===== src/rtl/mul_div_unit_pkg.sv =====
// Shared constants for the multiply/divide unit: funct codes, FSM encoding and
// the issue-to-writeback latency that execute-stage hazard logic relies on.
package mul_div_unit_pkg;

    localparam logic [5:0] FUN_MULT  = 6'h18;
    localparam logic [5:0] FUN_MULTU = 6'h19;
    localparam logic [5:0] FUN_DIV   = 6'h1A;
    localparam logic [5:0] FUN_DIVU  = 6'h1B;
    localparam logic [5:0] FUN_ADD   = 6'h20;

    localparam int MDU_WIDTH   = 32;
    localparam int MDU_LATENCY = MDU_WIDTH + 2;

    typedef enum logic [1:0] {
        MDU_IDLE = 2'd0,
        MDU_CALC = 2'd1,
        MDU_FIX  = 2'd2,
        MDU_DONE = 2'd3
    } mdu_state_t;

    function automatic logic is_mdu_funct(input logic [5:0] funct);
        return (funct == FUN_MULT) || (funct == FUN_MULTU) ||
               (funct == FUN_DIV)  || (funct == FUN_DIVU);
    endfunction

endpackage


===== src/rtl/mul_div_unit_if.sv =====
// Issue/writeback bundle between the execute stage (master) and the
// multiply/divide unit (slave); result fields feed the LO/HI write port.
interface mul_div_unit_if #(parameter int WIDTH = 32);

    logic             start;
    logic [5:0]       funct;
    logic [WIDTH-1:0] srcA;
    logic [WIDTH-1:0] srcB;
    logic             busy;
    logic             writeLoHi;
    logic [WIDTH-1:0] writeData;
    logic [WIDTH-1:0] writeDataHi;

    modport master (
        output start, funct, srcA, srcB,
        input  busy, writeLoHi, writeData, writeDataHi
    );

    modport slave (
        input  start, funct, srcA, srcB,
        output busy, writeLoHi, writeData, writeDataHi
    );

endinterface


===== src/rtl/mul_div_unit.sv =====
// Iterative MULT/MULTU/DIV/DIVU unit: one bit per cycle on magnitudes, sign
// fix-up afterwards, then a one-cycle LO/HI write strobe.
module mul_div_unit
    import mul_div_unit_pkg::*;
#(
    parameter int WIDTH = 32
) (
    input logic           clk,
    input logic           reset,
    mul_div_unit_if.slave bus
);

    localparam logic [5:0] LAST_COUNT = 6'(WIDTH - 1);

    mdu_state_t         state;
    logic [5:0]         counter;
    logic               is_div;
    logic               is_signed;
    logic               sign_a;
    logic               sign_b;
    logic               div_zero;
    logic [WIDTH-1:0]   mag_a;
    logic [WIDTH-1:0]   mag_b;
    logic [2*WIDTH-1:0] acc;
    logic               busy_q;
    logic               write_q;
    logic [WIDTH-1:0]   lo_q;
    logic [WIDTH-1:0]   hi_q;

    logic               accept;
    logic               in_signed;
    logic               in_div;
    logic               in_sign_a;
    logic               in_sign_b;
    logic [WIDTH-1:0]   in_mag_a;
    logic [WIDTH-1:0]   in_mag_b;
    logic [WIDTH:0]     add_a;
    logic [WIDTH:0]     add_b;
    logic               add_cin;
    logic [WIDTH+1:0]   add_sum;
    logic [2*WIDTH-1:0] acc_next;
    logic [2*WIDTH-1:0] prod;
    logic [WIDTH-1:0]   res_lo;
    logic [WIDTH-1:0]   res_hi;
    logic               negate;

    assign bus.busy        = busy_q;
    assign bus.writeLoHi   = write_q;
    assign bus.writeData   = lo_q;
    assign bus.writeDataHi = hi_q;

    assign accept = bus.start && (state == MDU_IDLE) && is_mdu_funct(bus.funct);

    always_comb begin
        // NOTE: every signal gets a default up front so no path leaves one unassigned (no latch).
        in_signed = (bus.funct == FUN_MULT) || (bus.funct == FUN_DIV);
        in_div    = (bus.funct == FUN_DIV)  || (bus.funct == FUN_DIVU);
        in_sign_a = in_signed && bus.srcA[WIDTH-1];
        in_sign_b = in_signed && bus.srcB[WIDTH-1];
        in_mag_a  = in_sign_a ? -bus.srcA : bus.srcA;
        in_mag_b  = in_sign_b ? -bus.srcB : bus.srcB;

        // Shared adder: multiply adds the multiplicand into the high half,
        // divide subtracts the divisor from the left-shifted remainder.
        add_a   = {1'b0, acc[2*WIDTH-1:WIDTH]};
        add_b   = {1'b0, mag_a};
        add_cin = 1'b0;
        if (is_div) begin
            add_a   = acc[2*WIDTH-1:WIDTH-1];
            add_b   = ~{1'b0, mag_b};
            add_cin = 1'b1;
        end
        add_sum = {1'b0, add_a} + {1'b0, add_b} + {{(WIDTH+1){1'b0}}, add_cin};

        acc_next = acc;
        if (is_div) begin
            if (add_sum[WIDTH+1]) acc_next = {add_sum[WIDTH-1:0], acc[WIDTH-2:0], 1'b1};
            else                  acc_next = {acc[2*WIDTH-2:0], 1'b0};
        end else begin
            if (acc[0]) acc_next = {add_sum[WIDTH:0], acc[WIDTH-1:1]};
            else        acc_next = {1'b0, acc[2*WIDTH-1:1]};
        end

        negate = is_signed && (sign_a ^ sign_b);
        prod   = negate ? -acc : acc;
        res_lo = prod[WIDTH-1:0];
        res_hi = prod[2*WIDTH-1:WIDTH];
        if (is_div) begin
            res_lo = div_zero ? {WIDTH{1'b1}}
                              : (negate ? -acc[WIDTH-1:0] : acc[WIDTH-1:0]);
            res_hi = (is_signed && sign_a) ? -acc[2*WIDTH-1:WIDTH] : acc[2*WIDTH-1:WIDTH];
        end
    end

    always_ff @(posedge clk) begin
        if (reset) begin
            state     <= MDU_IDLE;
            counter   <= '0;
            is_div    <= 1'b0;
            is_signed <= 1'b0;
            sign_a    <= 1'b0;
            sign_b    <= 1'b0;
            div_zero  <= 1'b0;
            mag_a     <= '0;
            mag_b     <= '0;
            acc       <= '0;
            busy_q    <= 1'b0;
            write_q   <= 1'b0;
            lo_q      <= '0;
            hi_q      <= '0;
        end else begin
            case (state)
                MDU_IDLE: begin
                    if (accept) begin
                        is_div    <= in_div;
                        is_signed <= in_signed;
                        sign_a    <= in_sign_a;
                        sign_b    <= in_sign_b;
                        div_zero  <= (bus.srcB == '0);
                        mag_a     <= in_mag_a;
                        mag_b     <= in_mag_b;
                        acc       <= {{WIDTH{1'b0}}, (in_div ? in_mag_a : in_mag_b)};
                        counter   <= '0;
                        busy_q    <= 1'b1;
                        state     <= MDU_CALC;
                    end
                end
                MDU_CALC: begin
                    acc     <= acc_next;
                    counter <= counter + 6'd1;
                    if (counter == LAST_COUNT) begin
                        counter <= '0;
                        state   <= MDU_FIX;
                    end
                end
                MDU_FIX: begin
                    lo_q    <= res_lo;
                    hi_q    <= res_hi;
                    write_q <= 1'b1;
                    state   <= MDU_DONE;
                end
                MDU_DONE: begin
                    write_q <= 1'b0;
                    busy_q  <= 1'b0;
                    state   <= MDU_IDLE;
                end
                default: state <= MDU_IDLE;
            endcase
        end
    end

endmodule


===== src/flat_wrapper.sv =====
// flat-port wrapper written by rule: the top's interface ports become plain ports
module mul_div_unit_flat import mul_div_unit_pkg::*;
#(
    parameter int WIDTH = 32
)
  (clk, reset, bus_start, bus_funct, bus_srcA, bus_srcB, bus_busy, bus_writeLoHi, bus_writeData, bus_writeDataHi);
  mul_div_unit_if #(.WIDTH(WIDTH)) bus_i ();
  input logic clk;
  input logic reset;
  input wire logic [$bits(bus_i.start)-1:0] bus_start;
  input wire logic [$bits(bus_i.funct)-1:0] bus_funct;
  input wire logic [$bits(bus_i.srcA)-1:0] bus_srcA;
  input wire logic [$bits(bus_i.srcB)-1:0] bus_srcB;
  output wire logic [$bits(bus_i.busy)-1:0] bus_busy;
  output wire logic [$bits(bus_i.writeLoHi)-1:0] bus_writeLoHi;
  output wire logic [$bits(bus_i.writeData)-1:0] bus_writeData;
  output wire logic [$bits(bus_i.writeDataHi)-1:0] bus_writeDataHi;
  assign bus_i.start = bus_start;
  assign bus_i.funct = bus_funct;
  assign bus_i.srcA = bus_srcA;
  assign bus_i.srcB = bus_srcB;
  assign bus_busy = bus_i.busy;
  assign bus_writeLoHi = bus_i.writeLoHi;
  assign bus_writeData = bus_i.writeData;
  assign bus_writeDataHi = bus_i.writeDataHi;
  mul_div_unit #(.WIDTH(WIDTH)) u_core (.clk(clk), .reset(reset), .bus(bus_i));
endmodule

===== config.mk =====
export PLATFORM = ihp-sg13g2
export DESIGN_NAME = mul_div_unit_flat
export DESIGN_NICKNAME = d
export VERILOG_FILES = /design/src/rtl/mul_div_unit_pkg.sv /design/src/rtl/mul_div_unit_if.sv /design/src/rtl/mul_div_unit.sv /design/src/flat_wrapper.sv
export SDC_FILE = /design/constraint.sdc
export NUM_CORES = 1
export LEC_CHECK = 0
export ABC_AREA = 1
export BUFFER_PORTS_ARGS = -buffer_cell sg13g2_buf_2
export CAP_MARGIN = 20
export CORE_MARGIN = 20
export CORE_UTILIZATION = 61
export DETAILED_ROUTE_END_ITERATION = 16
export PLACE_DENSITY = 0.79
export SLEW_MARGIN = 0
export SYNTH_ARGS = -nofsm -noshare
export SYNTH_HDL_FRONTEND = slang
export SYNTH_SLANG_ARGS = --single-unit

===== constraint.sdc =====
create_clock -name clk -period 3.9 [get_ports clk]
set_input_delay 0.585 -clock clk [delete_from_list [all_inputs] [get_ports clk]]
set_output_delay 0.585 -clock clk [all_outputs]
set_load 0.01 [all_outputs]

Word level (Yosys, flattened, before mapping)
Cells that the tools add are included.
{ "word_totals": {"ff_bits": 207, "input_bits": 73, "out_inout_bits": 66, "word_cells": 80} }
{ "classes": {"addsub": 8, "eq_ne": 10, "mux": 26, "bitwise_logic": 2, "reduce_logical": 20} }
{ "op_table": {"columns": ["op", "n"], "rows": [
  ["$mux W64", 5],
  ["$mux W32", 8],
  ["$neg A32 Y32", 4],
  ["$pmux W64 S2", 1],
  ["$mux W33", 2],
  ["$neg A64 Y64", 1],
  ["$add A33 B33 Y34", 1],
  ["$add A34 B1 Y34", 1],
  ["$not A32 Y33", 1],
  ["$logic_not A32 Y1", 1],
  ["$eq A6 B5 Y1 const B", 5],
  ["$mux W6", 2],
  ["$pmux W6 S2", 1],
  ["$pmux W2 S4", 1],
  ["$reduce_and A2 Y1", 4],
  ["$add A6 B1 Y6 const B", 1],
  ["$logic_and A1 B1 Y1", 6],
  ["$reduce_bool A2 Y1", 3],
  ["$logic_or A1 B1 Y1", 5],
  ["$eq A2 B2 Y1 const B", 2],
  ["$mux W2", 2],
  ["$ne A2 B1 Y1 const B", 2],
  ["$pmux W1 S2", 2],
  ["$eq A2 B1 Y1 const B", 1],
  ["3 further kinds", 4]
]} }

Depth between registers and ports, before layout
Gate-level depths: netlist (run 1).
{ "depth": {"word_depth": 7, "ltp_mapped": 46, "ltp_nobuf": 44} }

Least setup slack after synthesis (run 1)
Ideal clock, no wire load.
{ "synth_timing": {"path_kind": "input to register", "start": "in bus_srcB[0]", "end": "reg u_core.acc[31]", "setup_ns": 0.138, "t_arrival_ns": 3.198, "required_time_ns": 3.762, "setup_slack_ns": 0.564, "cell_stages": 38, "path_buffers": 1, "cell_sequence": "buf_4 nand3b_1 nand2b_1 nor2_1 inv_1 nor2_1 inv_1 nor2_1 nand3_1 nor2_1 inv_1 nor2_1 nand3_1 nor2_1 inv_1 nor2_1 inv_1 nor2_1 [2 not listed] nand2b_1 nor2_1 inv_1 nor2_1 inv_1 nor2_1 inv_1 or3_1 or2_1 nor2_2 nand2b_1 nor2_1 nand3b_1 or2_1 or2_1 a21oi_2 o21ai_1 a221oi_1"} }
{ "synth_via": {"elab_chain_len": 5} }
{ "synth_rtl": {"columns": ["item", "line_no", "source"], "rows": [
  ["start: declaration", "flat_wrapper.sv:13", "input wire logic [$bits(bus_i.srcB)-1:0] bus_srcB;"],
  ["$neg A32 Y32", "mul_div_unit.sv:61", "in_mag_b = in_sign_b ? -bus.srcB : bus.srcB;"],
  ["$mux W32", "mul_div_unit.sv:61", null],
  ["$mux W32", "mul_div_unit.sv:122", "acc <= {{WIDTH{1'b0}}, (in_div ? in_mag_a : in_mag_b)};"],
  ["$mux W64", "mul_div_unit.sv:114", "if (accept) begin"],
  ["$pmux W64 S2", "mul_div_unit.sv:112", "case (state)"],
  ["end signal: assignment", "mul_div_unit.sv:122", null],
  ["end signal: assignment", "mul_div_unit.sv:129", "acc <= acc_next;"],
  ["end: declaration", "mul_div_unit.sv:24", "logic [2*WIDTH-1:0] acc;"]
]} }
No other way between the ends. The select of a mux whose other input is x is not followed.
A chain may end at the register's enable or synchronous reset.

Worst setup path after layout (run 1)
{ "layout_timing": {"start": "reg u_core.acc[2]", "end": "reg u_core.hi_q[31], in the netlist u_core.bus.writeDataHi[31]"} }
{ "layout_via": {"elab_chain_len": 3} }
{ "layout_rtl": {"columns": ["item", "line_no", "source"], "rows": [
  ["$neg A64 Y64", "mul_div_unit.sv:85", "prod = negate ? -acc : acc;"],
  ["$mux W64", "mul_div_unit.sv:85", null],
  ["$mux W32", "mul_div_unit.sv:88", "if (is_div) begin"],
  ["end signal: assignment", "mul_div_unit.sv:138", "hi_q <= res_hi;"],
  ["end: declaration", "mul_div_unit.sv:28", "logic [WIDTH-1:0] hi_q;"]
]} }
No other way between the ends.

==> results of run 1 <==
-- cell type report --
cell class	count	area, um2	area share, %
inverter	242	1370	4.41
clock buffer	33	1390	4.46
tie	207	1500	4.82
clock inverter	1	5.44	0.0175
multi-input combinational	1526	14000	45.0
sequential	207	10100	32.6
timing repair buffer	329	2720	8.72
-- worst paths after layout --
kind	slack (ps)	end	from
worst min-delay path	270	u_core.counter[5]$_SDFFE_PP0P_	u_core.counter[5]$_SDFFE_PP0P_
worst max register to register	310	u_core.bus.writeDataHi[31]$_SDFFE_PP0P_	u_core.acc[2]$_SDFFE_PP0P_
worst max-delay path	310	u_core.bus.writeDataHi[31]$_SDFFE_PP0P_	u_core.acc[2]$_SDFFE_PP0P_
worst min register to register	270	u_core.counter[5]$_SDFFE_PP0P_	u_core.counter[5]$_SDFFE_PP0P_
-- cells in the final DEF (no fill, tap or decap), drive strengths merged, types with 43 or more instances in the layout --
cell type	n
a21oi	295
buf	362
dfrbpq	207
inv	243
nand2	387
nand3	43
nor2	193
o21ai	314
tiehi	207
xnor2	124
-- cell families (layout without fill, tap and decap cells) --
group / after synthesis / count (layout) / synth area share [%]
compound gates: 645 / 645 / 22.4
xor+xnor: 152 / 152 / 8.21
buf+inv: 408 / 605 / 10.2
flops: 207 / 207 / 37.7
other cells: 1 / 207 / 0.0270
simple gates: 729 / 729 / 21.4
-- per-layer routing --
metal	routed length (um)	up-vias	GRT usage, %
Metal1	-	7691	-
Metal2	32200	6942	34.3
Metal3	25900	676	19.0
Metal4	4170	11	0.330
Metal5	76	-	0
-- power groups by stage --
stage	clock network (mW)	registers, mW	logic (mW)
floorplan	0	2.96	0.204
global placement	0	2.96	0.300
detailed placement	0	2.97	0.307
CTS	1.77	2.94	0.308
global route	1.84	2.94	0.356
finish	1.76	2.94	0.322
-- worst min-delay path, cell delays in order (launching register included) --
cell and delay (ps):
dfrbpq_1 170, inv_1 30, nor3_1 40
-- repair_timing --
action                                  CTS  global route
setup buffers                             0             9
hold endpoints to repair                  0             0
endpoints found under the setup margin    0            45
resized for setup                         0            27
-- metrics by stage --
stage	power [mW]	worst slack, ps
6_report	5.02	306
5_1_grt	5.14	-47.1
4_1_cts	5.01	237
3_5_place_dp	3.27	41.3
3_3_place_gp	3.26	146
2_1_floorplan	3.16	564
-- state kept, by name (all words and copies together) (netlist names), 2 cells and up --
register and cells:
u_core.counter 6, u_core.acc 64, u_core.bus.writeData 32, u_core.mag_a 32, u_core.bus.writeDataHi 32, u_core.mag_b 32
u_core.state 2
==> flow_metrics.py, run 1 <==
metrics = {
    "pwr": {
        "power_density_mw_per_mm2": 161,
        "p_switching_mw": 0.862,
        "vdd_drop_max_v": 0.00453,
        "p_leak_nw": 859,
        "combPwrFrac_pct": 6.4,
        "internal-power_mw": 4.16,
        "p_sw_share_pct": 17.2,
        "clock_power_share_pct": 35.0,
        "p_seq_share_pct": 58.6,
    },
    "cells_and_area": {
        "fillerInstances": 2170,
        "utilization_pct": 72.9,
        "final_area_mm2": 0.0312,
        "area_delta_synth_final_pct": 15.9,
        "antennaDiodeCount": 0,
        "nets": 2617,
        "final_cells": 2545,
        "drive_gt1_share_pct": 9.39,
    },
    "run_status": {
        "status": "complete, no violations",
    },
    "die": {
        "io_pins": 139,
        "core_mm2": 0.0427,
        "row_count": 54,
        "chipHeight_um": 250,
        "start_util_pct": 62.9,
        "taps": 0,
        "die_area_mm2": 0.0625,
        "dieWidth_um": 250,
    },
    "sta": {
        "drv_slew": 0,
        "whs_ps": 275,
        "setup_viol": 0,
        "fin_crit_sh_pct": 92.2,
        "fmax_ghz": 0.278,
        "worst_slew_pin_slew_ps": 588,
        "skew_ps": 13.4,
        "tns_ps": 0,
        "hold_viol": 0,
        "slew_headroom_pct": 76.6,
        "fanout_violations": 0,
        "post-route-min-period_ps": 3590,
    },
    "routing": {
        "firstDrtPassIters": 5,
        "route.detailed.drc": 0,
        "vias": 15300,
        "routedWlPerCell_um": 24.5,
        "vias_per_cell": 6.02,
        "drt-initial-drc-count": 1033,
        "drt_wl_total_mm": 62.3,
        "drtAntennaViolNets": 0,
    },
    "global_routing": {
        "grt.overflow.total": 0,
        "grt_pass1_vias": 14500,
        "grt_max_degree": 9,
        "grt_usage_pct": 13.0,
        "antenna_found_initial": 0,
        "grt_pass1_wl_mm": 95.9,
    },
    "worst_setup_path": {
        "critPathBufInv": 3,
        "crit_type": "reg -> reg",
        "critPathTopFamily": "simple AND/OR/NAND/NOR gates",
        "endpoint_kind": "register",
        "crit_path_max_fanout": 5,
        "crit_required_ps": 4080,
        "cpMaxStageDelayCell": "nand3b_1",
        "slowest_delay_ps": 210,
        "rr_worst_depth": 31,
        "crit_arrival_ps": 3770,
        "cp.depth": 31,
        "timing.critical_path.mode_cell": "nor2_2",
        "crit_path_start_kind": "register",
    },
    "synth": {
        "synth_top_area_cell": "dfrbpq_1",
        "synth_warnings": 1,
        "ys_types": 37,
        "yosysMostFrequentCell": "nand2_1",
        "syn_inst": 2142,
        "avgSynthCellArea_um2": 12.5,
        "ys_seq_area_share_pct": 37.7,
        "synth_top_cell_area_share_pct": 37.7,
        "synth_top_cells_by_area": "dfrbpq_1, o21ai_1, nand2_1",
        "synth_ff_type": "dfrbpq_1",
        "ys_ff_latch": 207,
        "synth_area_mm2": 0.0269,
        "synth_common_cells": "nand2_1, o21ai_1, a21oi_1",
    },
    "clock_tree": {
        "clk_pin_slew_worst_paths_ps": 30,
        "cts_sinks": 207,
        "cts_tree": "done",
        "htree_num_levels": 2,
        "clk_latency_ps": 310,
        "clk_path_buf_depth": 3,
        "cts_buffers": 31,
        "cts-root-buf": "buf_8",
        "postCtsHoldBufs": 0,
    },
    "place": {
        "dp_cells": 2502,
        "dpl-instance-area_mm2": 0.0296,
        "numPortBuffers": 138,
        "place_congestion": 0.533,
        "dpl.hpwl_mm": 51.0,
    },
    "worst_hold_path": {
        "hold_depth": 2,
        "hold_path.class": "reg -> reg",
    },
    "flow_run": {
        "cap_violations": 0,
    },
}
Note: power is estimated with default switching activity, not from simulation.
==> run 2: changes to the inputs <==
- CORE_ASPECT_RATIO: unset -> 1.5
==> flow_metrics.py, run 2 (synthesis gave the netlist of run 1 again) <==
metrics = {
    "pwr": {
        "combPwrFrac_pct": 6.4,
        "p_seq_share_pct": 58.6,
        "p_sw_share_pct": 17.1,
        "internal-power_mw": 4.16,
        "p_leak_nw": 886,
        "vdd_drop_max_v": 0.00490,
        "power_density_mw_per_mm2": 160,
        "clock_power_share_pct": 34.9,
        "p_switching_mw": 0.859,
    },
    "global_routing": {
        "antenna_found_initial": 0,
        "grt_pass1_vias": 14400,
        "grt_use_metal2_pct": 36.8,
        "grt_pass1_wl_mm": 96.5,
        "grt_max_degree": 9,
        "grt_usage_pct": 13.1,
        "gr-usage-metal4_pct": 1.86,
        "grt.overflow.total": 0,
        "grt-busiest-layer": "Metal2",
        "metal3_usage_pct": 16.3,
    },
    "die": {
        "chipHeight_um": 297,
        "io_pins": 139,
        "core_mm2": 0.0433,
        "row_count": 67,
        "dieWidth_um": 211,
        "taps": 0,
        "start_util_pct": 62.1,
        "die_area_mm2": 0.0628,
    },
    "place": {
        "pre_cts_ws_ps": 52.1,
        "dpl-instance-area_mm2": 0.0296,
        "dp_cells": 2501,
        "dpl.hpwl_mm": 52.3,
        "place_congestion": 0.544,
        "numPortBuffers": 138,
    },
    "cells_and_area": {
        "final_cells": 2576,
        "top_register": "u_core.acc",
        "mostFrequentLayoutCell": "nand2_1",
        "antennaDiodeCount": 0,
        "final_area_mm2": 0.0314,
        "utilization_pct": 72.5,
        "layout_common_cells": "nand2_1, o21ai_1, a21oi_1, inv_1, buf_1",
        "nets": 2648,
        "fillerInstances": 2179,
        "area_delta_synth_final_pct": 16.7,
        "largest_reg_flops": 64,
        "drive_gt1_share_pct": 9.47,
    },
    "worst_setup_path": {
        "cpMaxStageDelayCell": "a221oi_1",
        "crit_type": "in -> reg",
        "critPathTopFamily": "buffers and inverters",
        "endpoint_kind": "register",
        "slowest_delay_ps": 170,
        "crit_path_max_fanout": 2,
        "critPathBufInv": 32,
        "crit_path_start_kind": "input pin",
        "timing.critical_path.mode_cell": "buf_1",
        "crit_arrival_ps": 3960,
        "crit_required_ps": 4060,
    },
    "routing": {
        "dr_wl_metal3_mm": 22.7,
        "route.detailed.drc": 0,
        "firstDrtPassIters": 7,
        "vias_per_cell": 6.07,
        "route.metal4.wl_mm": 7.42,
        "vias": 15600,
        "drt-initial-drc-count": 1348,
        "metal2_length_mm": 33.9,
        "routedWlPerCell_um": 24.9,
        "drt_wl_total_mm": 64.0,
        "drtAntennaViolNets": 0,
    },
    "clock_tree": {
        "postCtsHoldBufs": 0,
        "clk_latency_ps": 310,
        "cts_tree": "done",
        "cts_sinks": 207,
        "cts_buffers": 31,
        "clk_pin_slew_worst_paths_ps": 30,
        "cts-root-buf": "buf_8",
        "htree_num_levels": 2,
        "clk_path_buf_depth": 3,
    },
    "flow_run": {
        "cap_violations": 0,
    },
    "sta": {
        "skew_ps": 12.6,
        "fin_crit_sh_pct": 97.5,
        "setup_viol": 0,
        "post-route-min-period_ps": 3800,
        "slew_headroom_pct": 80.0,
        "worst_slew_pin_slew_ps": 502,
        "fanout_violations": 0,
        "fmax_ghz": 0.263,
        "hold_viol": 0,
        "whs_ps": 278,
        "worst_slack_ps": 99.0,
        "drv_slew": 0,
    },
    "run_status": {
        "status": "complete, no violations",
    },
    "worst_hold_path": {
        "hold_path.class": "reg -> reg",
    },
}
-- run 2: changes by cell type in the layout (fill, tap and decap cells not counted), sizes merged --
cell | previous run | this run
buf | 362 | 393
-- run 2: repair_timing --
item / CTS / global route
setup endpoints to repair: 0 / 37
resized for setup: 0 / 25
setup buffers: 0 / 41
-- run 2: worst paths after layout --
| path | from | to | slack [ps] | cells past startpoint |
|---|---|---|---|---|
| min | u_core.counter[5]$_SDFFE_PP0P_ | u_core.counter[5]$_SDFFE_PP0P_ | 280 | 2 |
| min reg2reg | u_core.counter[5]$_SDFFE_PP0P_ | u_core.counter[5]$_SDFFE_PP0P_ | 280 | 2 |
| max reg2reg | u_core.acc[0]$_SDFFE_PP0P_ | u_core.bus.writeDataHi[31]$_SDFFE_PP0P_ | 360 | 31 |
| max | bus_srcB[0] | u_core.acc[9]$_SDFFE_PP0P_ | 100 | 43 |
-- run 2: worst register-to-register path: cells and delay by family (launching register included) --
kind | cells | stage delay (ps)
flip-flops | 1 | 240
buffers and inverters | 3 | 280
AND/OR/NAND/NOR | 24 | 2370
AO/OA/AOI/OAI | 3 | 460
XOR/XNOR | 1 | 90
-- run 2: layer usage --
layer / vias to the layer above / part of all wire, %
Metal4: 4 / 12
Metal3: 867 / 35
Metal1: 7761 / -
Metal5: - / 0.050
Metal2: 7011 / 53
-- run 2: layout make-up --
class	count	area [um2]	share of cell area (%)
Multi-Input combinational cell	1526	14000	44.7
Sequential cell	207	10100	32.3
Timing Repair Buffer	360	2920	9.32
Tie cell	207	1500	4.79
Clock buffer	33	1390	4.43
Inverter	242	1370	4.38
Clock inverter	1	5.44	0.0174
-- run 2: power by group through the flow --
stage | logic (mW) | registers (mW) | clock network [mW]
2_1_floorplan | 0.204 | 2.96 | 0
3_3_place_gp | 0.305 | 2.96 | 0
3_5_place_dp | 0.311 | 2.97 | 0
4_1_cts | 0.312 | 2.94 | 1.76
5_1_grt | 0.354 | 2.94 | 1.83
6_report | 0.323 | 2.94 | 1.75
-- run 2: metrics by stage --
stage	TNS, ps	power [mW]
floorplan	0	3.16
global placement	0	3.27
detailed placement	0	3.28
CTS	0	5.02
global route	-332	5.13
finish	0	5.02
==> run 3: changes to the inputs <==
- CELL_PAD_IN_SITES_DETAIL_PLACEMENT: unset -> 0
- CELL_PAD_IN_SITES_GLOBAL_PLACEMENT: unset -> 1
- CORE_UTILIZATION: 61 -> 47
- CTS_BUF_LIST: unset -> sg13g2_buf_8
==> flow_metrics.py, run 3 (synthesis gave the netlist of run 1 again) <==
metrics = {
    "clock_tree": {
        "clk_latency_ps": 280,
        "cts_tree": "done",
        "cts_sinks": 207,
        "clk_path_buf_depth": 3,
        "htree_num_levels": 2,
        "clk_pin_slew_worst_paths_ps": 40,
        "postCtsHoldBufs": 0,
        "cts_buffers": 31,
        "cts-root-buf": "buf_8",
    },
    "routing": {
        "routedWlPerCell_um": 25.6,
        "firstDrtPassIters": 5,
        "route.detailed.drc": 0,
        "drtAntennaViolNets": 0,
        "vias_per_cell": 5.78,
        "vias": 14800,
        "drt_wl_total_mm": 65.6,
        "drt-initial-drc-count": 939,
    },
    "cells_and_area": {
        "largest_reg_flops": 64,
        "mostFrequentLayoutCell": "nand2_1",
        "nets": 2633,
        "layout_common_cells": "nand2_1, o21ai_1, a21oi_1, inv_1, tiehi",
        "area_delta_synth_final_pct": 14.1,
        "drive_gt1_share_pct": 9.45,
        "final_cells": 2561,
        "top_register": "u_core.acc",
        "antennaDiodeCount": 0,
        "final_area_mm2": 0.0307,
    },
    "worst_setup_path": {
        "endpoint_kind": "register",
        "crit_path_start_kind": "register",
        "crit_arrival_ps": 3740,
        "slowest_delay_ps": 240,
        "crit_path_max_fanout": 8,
        "crit_required_ps": 4060,
        "cpMaxStageDelayCell": "dfrbpq_1",
        "crit_type": "reg -> reg",
        "timing.critical_path.mode_cell": "nor2_2",
    },
    "place": {
        "dpl.hpwl_mm": 55.2,
        "place_congestion": 0.555,
        "dp_cells": 2517,
        "numPortBuffers": 138,
        "dpl-instance-area_mm2": 0.0297,
    },
    "sta": {
        "post-route-min-period_ps": 3580,
        "drv_slew": 0,
        "fanout_violations": 0,
        "worst_slew_pin_slew_ps": 467,
        "fmax_ghz": 0.279,
        "fin_crit_sh_pct": 91.8,
        "slew_headroom_pct": 81.4,
        "skew_ps": 11.4,
        "setup_viol": 0,
        "whs_ps": 282,
        "hold_viol": 0,
        "tns_ps": 0,
    },
    "global_routing": {
        "grt_max_degree": 9,
        "grt_pass1_wl_mm": 98.3,
        "antenna_found_initial": 0,
        "grt_pass1_vias": 14400,
        "grt.overflow.total": 0,
        "grt_usage_pct": 10.9,
    },
    "worst_hold_path": {
        "hold_path.class": "reg -> reg",
    },
    "die": {
        "start_util_pct": 48.0,
        "io_pins": 139,
        "dieWidth_um": 235,
        "taps": 0,
        "die_area_mm2": 0.0783,
        "row_count": 76,
        "chipHeight_um": 333,
        "core_mm2": 0.0560,
    },
    "run_status": {
        "status": "complete, no violations",
    },
    "flow_run": {
        "cap_violations": 0,
    },
    "pwr": {
        "vdd_drop_max_v": 0.00489,
        "power_density_mw_per_mm2": 145,
        "power_mw": 4.44,
        "p_leak_nw": 1670,
    },
}
run 3: changes by cell type in the layout (fill, tap and decap cells not counted), moves of 2 or more:
cell     delta
buf_8      +31
nor2_2      -2
nor2_1      +2
nand2_2     -2
buf_1      -18
nand2_1     +2
buf_16     -28
run 3: path summary, 6_finish.rpt:
kind | startpoint | to | slack (ps) | cells after the start
setup / recovery | u_core.acc[0]$_SDFFE_PP0P_ | u_core.bus.writeDataHi[30]$_SDFFE_PP0P_ | 320 | 34
hold / removal | u_core.counter[5]$_SDFFE_PP0P_ | u_core.counter[5]$_SDFFE_PP0P_ | 280 | 2
setup reg to reg | u_core.acc[0]$_SDFFE_PP0P_ | u_core.bus.writeDataHi[30]$_SDFFE_PP0P_ | 320 | 34
hold reg to reg | u_core.counter[5]$_SDFFE_PP0P_ | u_core.counter[5]$_SDFFE_PP0P_ | 280 | 2
run 3: layout make-up:
type                       count  area [um2]
fill                        3413       25300
multi-input combinational   1526       14000
sequential                   207       10100
timing repair buffer         345        2860
tie                          207        1500
inverter                     242        1370
clock buffer                  33         778
clock inverter                 1        5.44
run 3: through the flow:
| stage | setup WS [ps] | util, % |
|---|---|---|
| global route | -32.9 | 54.8 |
| finish | 321 | 54.8 |
| global placement | 155 | 53.1 |
| floorplan | 564 | - |
| detailed placement | 93.1 | 53.1 |
| CTS | 97.3 | 54.5 |
run 3: what timing repair did:
action | 4_1_cts | 5_1_grt
endpoints found under the setup margin | 0 | 39
resized for setup | 0 | 20
endpoints found under the hold margin | 0 | 0
setup buffers | 0 | 10
run 3: per-layer routing:
metal	routed length (um)	part of all wire, %	track usage [%]	up-vias
Metal5	0	0	0	-
Metal4	4340	6.6	1.18	0
Metal3	23900	36	14.1	434
Metal2	37400	57	29.9	6655
Metal1	-	-	-	7715
run 3: where the power goes:
| part | total [mW] | switching [mW] | internal [mW] |
|---|---|---|---|
| clock network | 1.18 | 0.554 | 0.624 |
| logic | 0.326 | 0.219 | 0.107 |
| registers | 2.94 | 0.0174 | 2.92 |
| total | 4.44 | 0.790 | 3.65 |
run 3: worst max-delay path: cells and delay by family, from the launching register on:
| family | cells | cell delay, ps |
|---|---|---|
| and+or+nand+nor | 26 | 2430 |
| buffers and inverters | 4 | 410 |
| AOI/OAI and AO/OA | 3 | 250 |
| DFF | 1 | 240 |
| xor gates and xnor gates | 1 | 120 |
